[config.mk]
export PLATFORM = ihp-sg13g2
export DESIGN_NAME = usb_tx_sched
export DESIGN_NICKNAME = d
export VERILOG_FILES = /design/src/rtl/usb_pkg.sv /design/src/rtl/usb_tx_sched_stats.sv /design/src/rtl/usb_tx_sched.sv
export SDC_FILE = /design/constraint.sdc
export NUM_CORES = 1
export LEC_CHECK = 0
export BUFFER_PORTS_ARGS = -buffer_cell sg13g2_buf_2
export CORE_AREA = 18 18 110 159
export CTS_CLUSTER_DIAMETER = 40
export CTS_CLUSTER_SIZE = 5
export DETAILED_ROUTE_END_ITERATION = 7
export DIE_AREA = 0 0 128 177
export GPL_TIMING_DRIVEN = 0
export HOLD_SLACK_MARGIN = 0.1
export PLACE_DENSITY = 0.45
export SLEW_MARGIN = 25
export SYNTH_ARGS = -nofsm -noshare
export SYNTH_HDL_FRONTEND = slang
export SYNTH_HIERARCHICAL = 1
export SYNTH_SLANG_ARGS = --single-unit
export TNS_END_PERCENT = 30
[constraint.sdc]
create_clock -name clk_48 -period 4.1 [get_ports clk_48]
set_clock_uncertainty 0.2 [all_clocks]
set_input_delay 0 -clock clk_48 [delete_from_list [all_inputs] [get_ports clk_48]]
set_output_delay 0 -clock clk_48 [all_outputs]
set_load 0.01 [all_outputs]
[src/rtl/usb_pkg.sv]
// usb_pkg: shared constants for the USB full-speed transmit path.
// Holds PID nibbles, the handshake-code encoding and the packet
// scheduler state enum, plus helpers that form PID bytes.
package usb_pkg;

  // PID nibbles as they appear in the low half of the PID byte
  localparam logic [3:0] PID_ACK   = 4'h2;
  localparam logic [3:0] PID_NAK   = 4'hA;
  localparam logic [3:0] PID_STALL = 4'hE;
  localparam logic [3:0] PID_DATA0 = 4'h3;
  localparam logic [3:0] PID_DATA1 = 4'hB;

  // hs_code encoding; the spare code 11 is sent as STALL
  localparam logic [1:0] HS_ACK   = 2'b00;
  localparam logic [1:0] HS_NAK   = 2'b01;
  localparam logic [1:0] HS_STALL = 2'b10;

  typedef enum logic [2:0] {
    S_IDLE,
    S_PID,
    S_PAYLOAD,
    S_DRAIN,
    S_GAP
  } sched_state_t;

  // PID byte carries the complement of the nibble in its upper half
  function automatic logic [7:0] pid_byte(input logic [3:0] pid);
    return {~pid, pid};
  endfunction

  // Map a handshake code to its PID nibble
  function automatic logic [3:0] hs_pid(input logic [1:0] code);
    logic [3:0] pid;
    case (code)
      HS_ACK:  pid = PID_ACK;
      HS_NAK:  pid = PID_NAK;
      default: pid = PID_STALL;
    endcase
    return pid;
  endfunction

endpackage

[src/rtl/usb_tx_sched_stats.sv]
// usb_tx_sched_stats: free-running counters of completed handshakes and
// data packets. Only compiled when USB_TX_SCHED_STATS_EN is defined, so
// the default build carries no stray top-level module.
`ifdef USB_TX_SCHED_STATS_EN
module usb_tx_sched_stats (
  input  logic        clk_48,
  input  logic        rst_n,
  input  logic        hs_ack,
  input  logic        dp_done,
  output logic [15:0] stat_hs_cnt,
  output logic [15:0] stat_dp_cnt
);

  logic [15:0] hs_cnt_reg;
  logic [15:0] dp_cnt_reg;

  // Count completion pulses; both counters wrap naturally at 16 bits
  always_ff @(posedge clk_48) begin
    if (!rst_n) begin
      hs_cnt_reg <= 16'd0;
      dp_cnt_reg <= 16'd0;
    end else begin
      if (hs_ack) begin
        hs_cnt_reg <= hs_cnt_reg + 16'd1;
      end
      if (dp_done) begin
        dp_cnt_reg <= dp_cnt_reg + 16'd1;
      end
    end
  end

  assign stat_hs_cnt = hs_cnt_reg;
  assign stat_dp_cnt = dp_cnt_reg;

endmodule
`endif

[src/rtl/usb_tx_sched.sv]
// usb_tx_sched: packet sequencer/arbiter and sole master of usb_tx.
// Sends ACK/NAK/STALL handshakes and DATA0/DATA1 packets (handshake wins
// ties), forms the PID byte, steers CRC16 update/append and enforces the
// inter-packet gap after tx_en falls.
// Optional: define USB_TX_SCHED_STATS_EN to add stat_hs_cnt/stat_dp_cnt.
module usb_tx_sched
  import usb_pkg::*;
#(
  parameter int MAX_PKT  = 64,
  parameter int LEN_W    = 7,
  parameter int IPG_CLKS = 8
) (
  input  logic             clk_48,
  input  logic             rst_n,
  input  logic             hs_req,
  input  logic [1:0]       hs_code,
  output logic             hs_ack,
  input  logic             dp_req,
  input  logic             dp_data1,
  input  logic [LEN_W-1:0] dp_len,
  input  logic [7:0]       dp_byte,
  output logic             dp_rd,
  output logic             dp_done,
`ifdef USB_TX_SCHED_STATS_EN
  output logic [15:0]      stat_hs_cnt,
  output logic [15:0]      stat_dp_cnt,
`endif
  output logic             tx_transmit,
  output logic [7:0]       tx_data,
  output logic             tx_update_crc16,
  output logic             tx_send_crc16,
  input  logic             tx_data_strobe,
  input  logic             tx_en
);

  localparam int               GAP_W    = (IPG_CLKS > 1) ? $clog2(IPG_CLKS) : 1;
  localparam logic [GAP_W-1:0] GAP_LOAD = GAP_W'(IPG_CLKS - 1);
  localparam logic [LEN_W-1:0] MAX_LEN  = LEN_W'(MAX_PKT);

  sched_state_t     state_reg, state_next;
  logic             is_hs_reg, is_hs_next;
  logic [LEN_W-1:0] remain_reg, remain_next;
  logic [GAP_W-1:0] gap_reg, gap_next;
  logic             tx_transmit_reg, tx_transmit_next;
  logic [7:0]       tx_data_reg, tx_data_next;
  logic             tx_update_crc16_reg, tx_update_crc16_next;
  logic             tx_send_crc16_reg, tx_send_crc16_next;
  logic             hs_ack_reg, hs_ack_next;
  logic             dp_done_reg, dp_done_next;
  logic [LEN_W-1:0] len_clamped;

  // Oversized requests are truncated to the endpoint's maximum packet size
  assign len_clamped = (dp_len > MAX_LEN) ? MAX_LEN : dp_len;

  // State and output registers; reset abandons any in-flight packet silently
  always_ff @(posedge clk_48) begin
    if (!rst_n) begin
      state_reg           <= S_IDLE;
      is_hs_reg           <= 1'b0;
      remain_reg          <= '0;
      gap_reg             <= '0;
      tx_transmit_reg     <= 1'b0;
      tx_data_reg         <= 8'h00;
      tx_update_crc16_reg <= 1'b0;
      tx_send_crc16_reg   <= 1'b0;
      hs_ack_reg          <= 1'b0;
      dp_done_reg         <= 1'b0;
    end else begin
      state_reg           <= state_next;
      is_hs_reg           <= is_hs_next;
      remain_reg          <= remain_next;
      gap_reg             <= gap_next;
      tx_transmit_reg     <= tx_transmit_next;
      tx_data_reg         <= tx_data_next;
      tx_update_crc16_reg <= tx_update_crc16_next;
      tx_send_crc16_reg   <= tx_send_crc16_next;
      hs_ack_reg          <= hs_ack_next;
      dp_done_reg         <= dp_done_next;
    end
  end

  // Next-state and serializer-handshake logic; dp_rd is the only combinational output
  always_comb begin
    state_next           = state_reg;
    is_hs_next           = is_hs_reg;
    remain_next          = remain_reg;
    gap_next             = gap_reg;
    tx_transmit_next     = tx_transmit_reg;
    tx_data_next         = tx_data_reg;
    tx_update_crc16_next = tx_update_crc16_reg;
    tx_send_crc16_next   = tx_send_crc16_reg;
    hs_ack_next          = 1'b0;
    dp_done_next         = 1'b0;
    dp_rd                = 1'b0;

    case (state_reg)
      S_IDLE: begin
        if (hs_req) begin
          is_hs_next           = 1'b1;
          remain_next          = '0;
          tx_data_next         = pid_byte(hs_pid(hs_code));
          tx_send_crc16_next   = 1'b0;
          tx_update_crc16_next = 1'b0;
          tx_transmit_next     = 1'b1;
          state_next           = S_PID;
        end else if (dp_req) begin
          is_hs_next           = 1'b0;
          remain_next          = len_clamped;
          tx_data_next         = pid_byte(dp_data1 ? PID_DATA1 : PID_DATA0);
          tx_send_crc16_next   = 1'b1;
          tx_update_crc16_next = 1'b0;
          tx_transmit_next     = 1'b1;
          state_next           = S_PID;
        end
      end

      S_PID, S_PAYLOAD: begin
        // Each strobe means usb_tx took the current byte; offer the next one or stop
        if (tx_data_strobe) begin
          if (remain_reg != '0) begin
            dp_rd                = 1'b1;
            tx_data_next         = dp_byte;
            remain_next          = remain_reg - 1'b1;
            tx_update_crc16_next = 1'b1;
            state_next           = S_PAYLOAD;
          end else begin
            tx_transmit_next = 1'b0;
            state_next       = S_DRAIN;
          end
        end
      end

      S_DRAIN: begin
        // CRC append flag must stay up until usb_tx has finished CRC and EOP
        if (!tx_en) begin
          hs_ack_next          = is_hs_reg;
          dp_done_next         = !is_hs_reg;
          tx_send_crc16_next   = 1'b0;
          tx_update_crc16_next = 1'b0;
          gap_next             = GAP_LOAD;
          state_next           = S_GAP;
        end
      end

      S_GAP: begin
        if (gap_reg == '0) begin
          state_next = S_IDLE;
        end else begin
          gap_next = gap_reg - 1'b1;
        end
      end

      default: begin
        state_next = S_IDLE;
      end
    endcase
  end

  assign tx_transmit     = tx_transmit_reg;
  assign tx_data         = tx_data_reg;
  assign tx_update_crc16 = tx_update_crc16_reg;
  assign tx_send_crc16   = tx_send_crc16_reg;
  assign hs_ack          = hs_ack_reg;
  assign dp_done         = dp_done_reg;

`ifdef USB_TX_SCHED_STATS_EN
  usb_tx_sched_stats u_stats (
    .clk_48      (clk_48),
    .rst_n       (rst_n),
    .hs_ack      (hs_ack_reg),
    .dp_done     (dp_done_reg),
    .stat_hs_cnt (stat_hs_cnt),
    .stat_dp_cnt (stat_dp_cnt)
  );
`endif

endmodule

==> results by group, run 1 <==
Outcome
  • Status: finished clean

Power
  • Leak Pwr: between 500 and 600 nW
  • Peak VDD IR: 1710 µV
  • Pwr Density: 293 mW/mm²

Place
  • Placed cell count: 282
  • I/O Buffers: 36
  • Global placement routability congestion: 0.452
  • Final HPWL DP: 6330 µm
  • Area after DPL: 0.00372 mm²
  • Worst slack at placement: 1.90 ns

Clock tree
  • Clk root buf: buf_8
  • Reg clk slew, reported paths: roughly 0.030 ns
  • CTS Sinks: 27
  • Bufs on Longest Clock Path: 2
  • H-tree levels: 2
  • CTS resizes: 0
  • Clock latency on the worst-skew pair: roughly 0.15 ns
  • CTS Buf Count: 5
  • CTS tree: done

Global routing
  • Number of global-route vias before repair: 1875
  • GRT Residual Overflow: 0
  • Largest net degree at the start of global routing: 9
  • First-pass GRT wire length: 12500 µm
  • Aggregate global-route resource usage: 5.10%
  • Initial antenna violation count: 0

Setup path
  • Startpoint Class: flip-flop
  • Worst EP required: 3.93 ns
  • Worst Path Max Fanout: 8
  • CP Data Arrival Time: 2.42 ns
  • Crit. End Element: flip-flop
  • Critical path class: reg2reg

Final layout
  • Multi-input gate area: about 0.0015 mm²
  • Fin area: 0.00444 mm²
  • Ratio of cells with drive above 1 in the final layout: about 17%
  • Synth-to-layout area growth: 43.4%
  • Inserted Diodes: 0
  • Reg area: 0.00132 mm²
  • Nets: about 350
  • Final non-filler cell total: approximately 320
  • Max reg flops: 8
  • Filler cells: ~890

Routing
  • DR WL/cell: ~25 µm
  • Drt via density: roughly 5.6
  • Vias: 1813
  • DRC viols: 0
  • Final WL: 8050 µm
  • Antenna Violating Nets Remaining: 0
  • Violation count after the first detailed-route iteration: 91
  • 1st-pass router iterations: 4

Floorplan
  • # Taps: 0
  • Die area: 0.0227 mm²
  • Die width: 128 µm
  • Num rows: 37
  • Die Height: 177 µm
  • # IOs: 38
  • Core Region: 0.0128 mm²
  • Effective utilization at floorplan: 24.1%

Synth
  • Cell variety after synth: 33
  • Synthesis Warnings: 3
  • Combinational family with the most area after synthesis: simple AND/OR/NAND/NOR gates
  • Seq/Total Area, Yosys: 42.8%
  • Post-synthesis compound-gate area fraction: between 10 and 15%
  • Syn Inst Count: 204
  • Syn avg cell area: between 15 and 20 µm²
  • Xor/xnor cell area share of the yosys netlist: 1.41%
  • Simple-Gate Fraction of Synth Area: 30.7%
  • Post-synthesis mux area share: roughly 2.3%
  • #FFs+latches synth: 27
  • Netlist Area Pre-Place: approximately 0.0031 mm²

STA
  • Worst-Margin Slew: 0.459 ns
  • Final Max Slew Viols: 0
  • PnR worst setup slack: ~1.5 ns
  • Setup violators final: 0
  • Max-Slew Margin vs Limit: 81.7%
  • Fin crit period: 2.59 ns
  • Final Cycle Share: between 60% and 70%
  • Max-fanout violation count: 0
  • RSZ-0062 raised after global routing: no
  • Hold Slack: 0.0973 ns
  • Fmax: 0.386 GHz
  • Setup tns final: 0 ns
  • Final hold viol count: 0

Worst hold path
  • Hold Path Class: reg2reg

Flow run
  • Max cap viols: 0
## metrics by stage
stage / utilization (%) / power, mW
after global routing: 34.6 / 1.39
after CTS: 34.6 / 1.31
final: 34.6 / 1.30
after global placement: 28.1 / 1.04
after detailed placement: 29.1 / 1.06
after floorplan: - / 0.888
## per-layer routing
metal   share of wire (%)  wire length (µm)  GRT usage (%)
Metal2                 57              4560           13.9
Metal3                 39              3150           7.03
Metal4                4.3               350          0.206
Metal5                  0                 0              0
## power breakdown
| group | switching [mW] | internal [mW] |
|---|---|---|
| clock | 0.0681 | 0.0910 |
| sequential | 0.0376 | 0.468 |
| combinational | 0.303 | 0.331 |
| total | 0.408 | 0.890 |
## cells in the mapped netlist, drive strengths merged
| cell | instances | area [µm²] |
|---|---|---|
| or4 | 1 | 14.5 |
| inv | 6 | 32.7 |
| a21oi | 12 | 114 |
| nor2b | 3 | 27.2 |
| dfrbpq | 27 | 1320 |
| nand3b | 2 | 25.4 |
| and3 | 5 | 63.5 |
| a21o | 3 | 38.1 |
| buf | 15 | 203 |
| xnor2 | 1 | 14.5 |
| mux2 | 4 | 72.6 |
| nand4 | 12 | 131 |
| nor4 | 3 | 43.5 |
| a221oi | 4 | 58.1 |
| a22oi | 3 | 32.5 |
| nand2b | 6 | 54.4 |
| nor2 | 12 | 87.1 |
| and2 | 9 | 81.6 |
| or2 | 2 | 18.1 |
| and4 | 1 | 14.5 |
| nor3 | 11 | 107 |
| nand2 | 21 | 156 |
| o21ai | 24 | 218 |
| tiehi | 1 | 7.26 |
| xor2 | 2 | 29.0 |
| nand3 | 14 | 127 |
## area by class of cell
type / instances / share of cell area [%]
plain buffers: 15 / 4.58
inverters: 6 / 0.736
multi-input cells: 155 / 34.4
repair buffers: 88 / 23.2
clock buffers: 5 / 2.66
clock inverters: 1 / 0.123
tie cells: 27 / 4.42
flip-flops and latches: 27 / 29.8
## path summary, 6_finish.rpt
path | startpoint | to | slack (ns) | cells past startpoint
worst max-delay path | state_reg[0] | remain_reg[1] | 1.51 | 12
worst min-delay path | tx_data[1] | tx_data[1] | 0.1 | 2
worst max register to register | state_reg[0] | remain_reg[1] | 1.51 | 12
worst min register to register | tx_data[1] | tx_data[1] | 0.1 | 2
## critical path, cell delays in order (launching register included)
cell and delay (ns):
dfrbpq_1 0.21, buf_8 0.09, buf_1 0.15, nor2b_1 0.06, a221oi_1 0.37, and2_1 0.21
buf_8 0.09, buf_1 0.19, buf_8 0.13, buf_1 0.17, nand4_1 0.15, o21ai_1 0.06
dlygate4sd3_1 0.38
## placed cells by master, fill, tap and decap left out, drive strengths merged
master and count:
xnor2 1, nor4 3, xor2 2, dlygate4sd3 36, nor2b 3, a221oi 4
mux2 4, o21ai 24, a21o 3, nor2 12, nand2 21, a22oi 3
tiehi 27, a21oi 12, and3 5, and4 1, dfrbpq 27, or4 1
nor3 11, inv 7, and2 9, nand2b 6, nand3 14, nand3b 2
buf 72, or2 2, nand4 12
## logic make-up after synthesis
family | Yosys count
AO/OA/AOI/OAI | 46
other | 1
AND/OR/NAND/NOR | 102
multiplexers | 4
flip-flops | 27
XOR/XNOR | 3
buffers and inverters | 21
## what timing repair did
item,4_1_cts,5_1_grt
endpoints found under the setup margin,0,0
hold buffers,36,0
setup buffers,0,0
hold endpoints to repair,26,0
Note: power is estimated with default switching activity, not from simulation.
==> run 2: changes to the inputs <==
- ABC_AREA: default -> 1
- CORE_AREA: 18 18 110 159 -> 18 18 108 155
- DIE_AREA: 0 0 128 177 -> 0 0 126 173
- PLACE_DENSITY: 0.45 -> 0.46
- clock period: 4.1 -> 2.5 ns (I/O delays scaled with it)
==> run 2 against run 1 <==
Sequential share of layout area is 2.6 points higher. Critical path depth did not move. Highest routed layer unchanged. Count of clock-buffer cells in the layout stayed put. Utilization fell by 1.1 points. Flip-flop and latch count unchanged. Final cell count up 2.2%. Clock power up 8%. Largest cell class unchanged. Worst hold slack improved by 0.0024 ns. Wire length down 18%. Non-clock buffer count shrank 21. Critical endpoint is now tx_data[6]. Combinational power grew 22%.
==> results by group, run 2 <==
Power
  • Pwr Density: 435 mW/mm² (+48%)
  • Leak Pwr: 524 nW (-3.2%)
  • Peak VDD IR: 3300 µV (+92%)
  • Final Power: 1.78 mW (+37%)

Global routing
  • Number of global-route vias before repair: 1658 (-12%)
  • Aggregate global-route resource usage: 4.42% (-0.68 points)
  • Initial antenna violation count: 0 (unchanged)
  • First-pass GRT wire length: 10500 µm (-16%)
  • Largest net degree at the start of global routing: 9 (unchanged)
  • GRT Residual Overflow: 0 (unchanged)

Setup path
  • Critical path class: reg2reg
  • Crit. End Element: flip-flop
  • Worst EP required: 2.38 ns (-1.55 ns)
  • Startpoint Class: flip-flop
  • Critical path's slowest cell: dlygate4sd3_1
  • CP Data Arrival Time: 2.02 ns (-0.40 ns)
  • Slowest stage delay, CP: 0.40 ns (+0.02 ns)
  • Critical path, cell by cell: nand2_1 > nand2_2 > nor2_1 > buf_2 > buf_1 > buf_2 > buf_1 > a21oi_1 > dlygate4sd3_1 > nand4_1 > nand2_1 > nor2_1
  • Cell family contributing the most delay on the critical path: buffers and inverters
  • Bufs and invs on worst path: 5 (-2)
  • Worst Path Max Fanout: 8 (unchanged)

STA
  • Max-fanout violation count: 0 (unchanged)
  • Setup violators final: 0 (unchanged)
  • Fmax: 0.468 GHz (+21%)
  • RSZ-0062 raised after global routing: no
  • Fin crit period: 2.14 ns (-0.452 ns)
  • Max-Slew Margin vs Limit: 86.7% (+5.1 points)
  • Setup tns final: 0 ns (unchanged)
  • Final Cycle Share: 85.4% (+22 points)
  • Final Max Slew Viols: 0 (unchanged)
  • Worst-Margin Slew: 0.332 ns (-0.127 ns)
  • Final hold viol count: 0 (unchanged)

Clock tree
  • CTS Buf Count: 5 (unchanged)
  • H-tree levels: 2 (unchanged)
  • CTS tree: done
  • Clk root buf: buf_4
  • CTS Sinks: 27 (unchanged)
  • Reg clk slew, reported paths: 0.05 ns (+0.02 ns)
  • Bufs on Longest Clock Path: 2 (unchanged)
  • Clock latency on the worst-skew pair: 0.20 ns (+0.05 ns)
  • CTS resizes: 0 (unchanged)

Synth
  • Cell taking the most area after synthesis: dfrbpq_1
  • Seq/Total Area, Yosys: 45.1% (+2.3 points)
  • Top post-synthesis cells by count: nand2_1, nor2_1, dfrbpq_1, inv_1, a21oi_1
  • Cell variety after synth: 25 (-24%)
  • Syn avg cell area: 13.1 µm² (-14%)
  • Synth area leaders: dfrbpq_1, nand2_1, nor2_1
  • Syn Inst Count: 224 (+9.8%)
  • Netlist Area Pre-Place: 0.00294 mm² (-5.1%)
  • Predominant post-synthesis flop cell: dfrbpq_1
  • Share of the synthesized area in the top cell type: 45.1% (+2.3 points)
  • Synthesis Warnings: 3 (unchanged)
  • Most numerous cell in the Yosys netlist: nand2_1
  • #FFs+latches synth: 27 (unchanged)

Final layout
  • Most common cell after layout, fill and taps aside: nand2_1
  • Filler cells: 852 (-4.7%)
  • Max reg flops: 8 (unchanged)
  • Reg area: 0.00132 mm² (unchanged)
  • Multi-input gate area: 0.00138 mm² (-9.7%)
  • Ratio of cells with drive above 1 in the final layout: 16.3% (-0.35 points)
  • Synth-to-layout area growth: 39.2%
  • Nets: 356 (+2.0%)
  • Most used cells in the layout excluding fill and tap cells: nand2_1, buf_2, nor2_1, dlygate4sd3_1, inv_1
  • Inserted Diodes: 0 (unchanged)

Floorplan
  • Die area: 0.0218 mm² (-3.8%)
  • Num rows: 36 (-2.7%)
  • Effective utilization at floorplan: 24.0% (-0.092 points)
  • Die Height: 173 µm (-2.3%)
  • Die width: 126 µm (-1.6%)
  • # Taps: 0 (unchanged)
  • # IOs: 38 (unchanged)
  • Core Region: 0.0122 mm² (-4.7%)

Place
  • Final HPWL DP: 5170 µm (-18%)
  • Global placement routability congestion: 0.452 (unchanged)
  • I/O Buffers: 37 (+2.8%)

Routing
  • Antenna Violating Nets Remaining: 0 (unchanged)
  • Top sig layer: Metal4
  • Vias: 1660 (-8.4%)
  • DRC viols: 0 (unchanged)
  • Final WL: 6640 µm (-18%)
  • WL Metal3: 2270 µm (-28%)
  • 1st-pass router iterations: 4 (unchanged)
  • Drt via density: 5.02 (-10%)
  • Wire length on Metal4: 137 µm (-61%)
  • Violation count after the first detailed-route iteration: 48 (-47%)
  • DR WL/cell: 20.0 µm (-19%)
  • Metal2 Wirelength: 4220 µm (-7.3%)

Flow run
  • Max cap viols: 0 (unchanged)

Outcome
  • Status: finished clean

Worst hold path
  • Hold Path Class: reg2reg
## run 2: path summary, 6_finish.rpt
kind / cells past startpoint / end / slack (ns) / start
worst min-delay path: 2 / tx_update_crc16 / 0.1 / tx_update_crc16
worst max-delay path: 12 / tx_data[6] / 0.36 / state_reg[1]
worst max register to register: 12 / tx_data[6] / 0.36 / state_reg[1]
worst min register to register: 2 / tx_update_crc16 / 0.1 / tx_update_crc16
## run 2: power breakdown
group          switching [mW]  total (mW)  internal [mW]
Clock                  0.0967       0.173         0.0754
Sequential             0.0501       0.829          0.779
Combinational           0.404       0.774          0.370
Total                   0.551        1.78           1.22
## run 2: area by class of cell
class	instances	area share, %
clock inverter	1	0.133
sequential	27	32.4
multi-input combinational	162	33.7
clock buffer	5	1.78
timing repair buffer	75	21.6
inverter	27	3.60
tie	27	4.80
buffer	7	1.95
## run 2: logic make-up (layout without fill, tap and decap cells)
| family | Yosys count | after routing | synth area share, % |
|---|---|---|---|
| other | 1 | 27 | 0.247 |
| AOI/OAI and AO/OA | 25 | 25 | 8.09 |
| and+or+nand+nor | 135 | 135 | 37.9 |
| buffers and inverters | 34 | 115 | 7.73 |
| xor gates and xnor gates | 2 | 2 | 0.989 |
| DFF | 27 | 27 | 45.1 |
## run 2: what timing repair did
action                    in CTS  in global routing
hold buffers                  30                  0
setup buffers                  0                  0
hold endpoints to repair      27                  0
## run 2: layer usage
layer,global-route usage (%),up-vias
Metal5,0,-
Metal4,0,0
Metal3,5.53,28
Metal2,13.0,710
Metal1,-,922
## run 2: worst reg2reg max path, stage delays in order, from the launching register on
cell and delay (ns):
dfrbpq_1 0.22, nand2_1 0.06, nand2_2 0.07, nor2_1 0.15, buf_2 0.13, buf_1 0.18, buf_2 0.14, buf_1 0.19
a21oi_1 0.11, dlygate4sd3_1 0.40, nand4_1 0.05, nand2_1 0.06, nor2_1 0.05
## run 2: stage by stage
| step | utilization [%] | instances | setup WS [ns] | hold WS (ns) | instance area, µm² |
|---|---|---|---|---|---|
| floorplan | - | 250 | 1.22 | -0.0867 | 3120 |
| global placement | 28.3 | 287 | 0.989 | 0.00351 | 3460 |
| detailed placement | 28.8 | 295 | 0.756 | 0.00120 | 3520 |
| CTS | 33.5 | 331 | 0.376 | 0.104 | 4090 |
| global route | 33.5 | 331 | 0.219 | 0.122 | 4090 |
| finish | 33.5 | 331 | 0.364 | 0.0997 | 4090 |
==> run 3: changes to the inputs <==
==> constraint.sdc (replaced) <==
create_clock -name clk_48 -period 2.5 [get_ports clk_48]
set_clock_uncertainty 0.2 [all_clocks]
set_input_delay 0.125 -clock clk_48 [delete_from_list [all_inputs] [get_ports clk_48]]
set_output_delay 0.125 -clock clk_48 [all_outputs]
set_load 0.01 [all_outputs]
==> run 3 against run 2 <==
Final cell count decreased by 2.1%. Critical endpoint is now state_reg[1]. Highest routed layer unchanged. Non-clock buffer count is 7 lower. Critical path depth decreased by 2. Critical path type unchanged. Clock power about the same. Largest power group unchanged. Flip-flop and latch count stayed put. Count of clock-buffer cells in the layout stayed put. Combinational power shrank 4.5%. Total power is 2.0% lower. Final area decreased by 2.8%.
==> results by group, run 3 (synthesized netlist as in run 2, its figures left out) <==
Floorplan
  • Die Height: 173 µm (unchanged)
  • # IOs: 38 (unchanged)
  • Num rows: 36 (unchanged)
  • Die width: 126 µm (unchanged)
  • Core Region: 0.0122 mm² (unchanged)
  • # Taps: 0 (unchanged)
  • Effective utilization at floorplan: 24.0% (unchanged)
  • Die area: 0.0218 mm² (unchanged)

STA
  • Max-Slew Margin vs Limit: 86.8% (about the same)
  • RSZ-0062 raised after global routing: no
  • Final Cycle Share: 80.2% (-5.2 points)
  • Fmax: 0.499 GHz (+6.5%)
  • Worst-Margin Slew: 0.332 ns (-0.000543 ns)
  • Fin crit period: 2.00 ns (-0.131 ns)
  • Final Max Slew Viols: 0 (unchanged)
  • Setup violators final: 0 (unchanged)
  • Max-fanout violation count: 0 (unchanged)
  • Setup tns final: 0 ns (unchanged)
  • Final hold viol count: 0 (unchanged)

Setup path
  • Worst Path Max Fanout: 8 (unchanged)
  • Critical path class: reg2reg
  • Startpoint Class: flip-flop
  • CP Data Arrival Time: 1.89 ns (-0.13 ns)
  • Cell family contributing the most delay on the critical path: buffers and inverters
  • Critical path's slowest cell: dlygate4sd3_1
  • Crit. End Element: flip-flop
  • Critical path, cell by cell: nand2_1 > nand2_2 > nor2_1 > buf_2 > buf_1 > buf_2 > buf_1 > nand2_1 > a21oi_1 > dlygate4sd3_1
  • Slowest stage delay, CP: 0.38 ns (-0.02 ns)
  • Worst EP required: 2.38 ns (about the same)
  • Bufs and invs on worst path: 5 (unchanged)
  • Register-to-register setup slack: 0.50 ns (+0.13 ns)

Clock tree
  • CTS Buf Count: 5 (unchanged)
  • Clk root buf: buf_4
  • Bufs on Longest Clock Path: 2 (unchanged)
  • CTS Sinks: 27 (unchanged)
  • Reg clk slew, reported paths: 0.05 ns (about the same)
  • H-tree levels: 2 (unchanged)
  • Setup Fix Bufs, Post-CTS: 0 (unchanged)
  • CTS resizes: 0 (unchanged)
  • Clock latency on the worst-skew pair: 0.20 ns (about the same)
  • CTS tree: done

Place
  • Final HPWL DP: 5170 µm (unchanged)
  • Global placement routability congestion: 0.452 (unchanged)
  • I/O Buffers: 37 (unchanged)
  • Placed cell count: 295 (unchanged)

Global routing
  • First-pass GRT wire length: 10400 µm (-1.0%)
  • Initial antenna violation count: 0 (unchanged)
  • GRT Residual Overflow: 0 (unchanged)
  • Number of global-route vias before repair: 1629 (-1.7%)
  • Largest net degree at the start of global routing: 9 (unchanged)
  • Aggregate global-route resource usage: 4.38% (-0.042 points)

Power
  • Pwr Density: 438 mW/mm² (+0.82%)
  • Peak VDD IR: 3300 µV (about the same)
  • Leak Pwr: 529 nW (+0.97%)

Final layout
  • Max reg flops: 8 (unchanged)
  • Nets: 349 (-2.0%)
  • Ratio of cells with drive above 1 in the final layout: 16.7% (+0.35 points)
  • Most used cells in the layout excluding fill and tap cells: nand2_1, buf_2, nor2_1, inv_1
  • Final non-filler cell total: 324 (-2.1%)
  • Most common cell after layout, fill and taps aside: nand2_1
  • Synth-to-layout area growth: 35.3%
  • Inserted Diodes: 0 (unchanged)

Routing
  • DRC viols: 0 (unchanged)
  • Final WL: 6550 µm (-1.4%)
  • Violation count after the first detailed-route iteration: 58 (+21%)
  • Vias: 1625 (-2.1%)
  • DR WL/cell: 20.2 µm (+0.77%)
  • Antenna Violating Nets Remaining: 0 (unchanged)
  • Drt via density: 5.02 (about the same)
  • 1st-pass router iterations: 4 (unchanged)

Flow run
  • Max cap viols: 0 (unchanged)

Outcome
  • Status: finished clean

Worst hold path
  • Hold Path Class: in2reg
## run 3: changes by cell type in the layout (fill, tap and decap cells not counted)
cell | previous run | this run
dlygate4sd3_1 | 30 | 23
## run 3: power breakdown
| part | internal (mW) | switching (mW) |
|---|---|---|
| registers | 0.779 | 0.0500 |
| logic | 0.342 | 0.398 |
| clock network | 0.0754 | 0.0960 |
## run 3: what timing repair did
item,4_1_cts,5_1_grt
endpoints found under the setup margin,0,0
hold buffers,23,0
hold endpoints to repair,25,0
## run 3: per-layer routing
layer   track usage [%]  vias up  wire length, µm
Metal4                0        0              181
Metal5                0        -                0
Metal2             12.9      691             4120
Metal1                -      907                -
Metal3             5.50       27             2240
## run 3: worst register-to-register path, delay by kind of cell (launching register included)
kind	cells	stage delay, ns
compound gates	1	0.09
simple gates	4	0.37
buf+inv	5	1.02
flops	1	0.22
## run 3: final timing paths
kind                     end  cells past startpoint             from
max             state_reg[1]                     10     state_reg[1]
min            tx_send_crc16                      4           dp_req
max reg2reg     state_reg[1]                     10     state_reg[1]
min reg2reg  tx_update_crc16                      2  tx_update_crc16
## run 3: area by class of cell
cell class	count	area (µm²)
clock inverters	1	5.44
plain buffers	7	79.8
multi-input cells	162	1380
tie cells	27	196
fillers	858	8240
clock buffers	5	72.6
flip-flops and latches	27	1320
inverters	27	147
repair buffers	68	769
## run 3: stage by stage
step | hold WS [ns] | utilization (%) | power [mW] | instance area, µm² | worst slack (ns)
floorplan | 0.0383 | - | 1.34 | 3120 | 1.22
global placement | 0.0691 | 28.3 | 1.53 | 3460 | 0.989
detailed placement | 0.0689 | 28.8 | 1.56 | 3520 | 0.756
CTS | 0.103 | 32.5 | 1.77 | 3970 | 0.480
global route | 0.102 | 32.5 | 1.88 | 3970 | 0.381
finish | 0.0936 | 32.5 | 1.74 | 3970 | 0.495
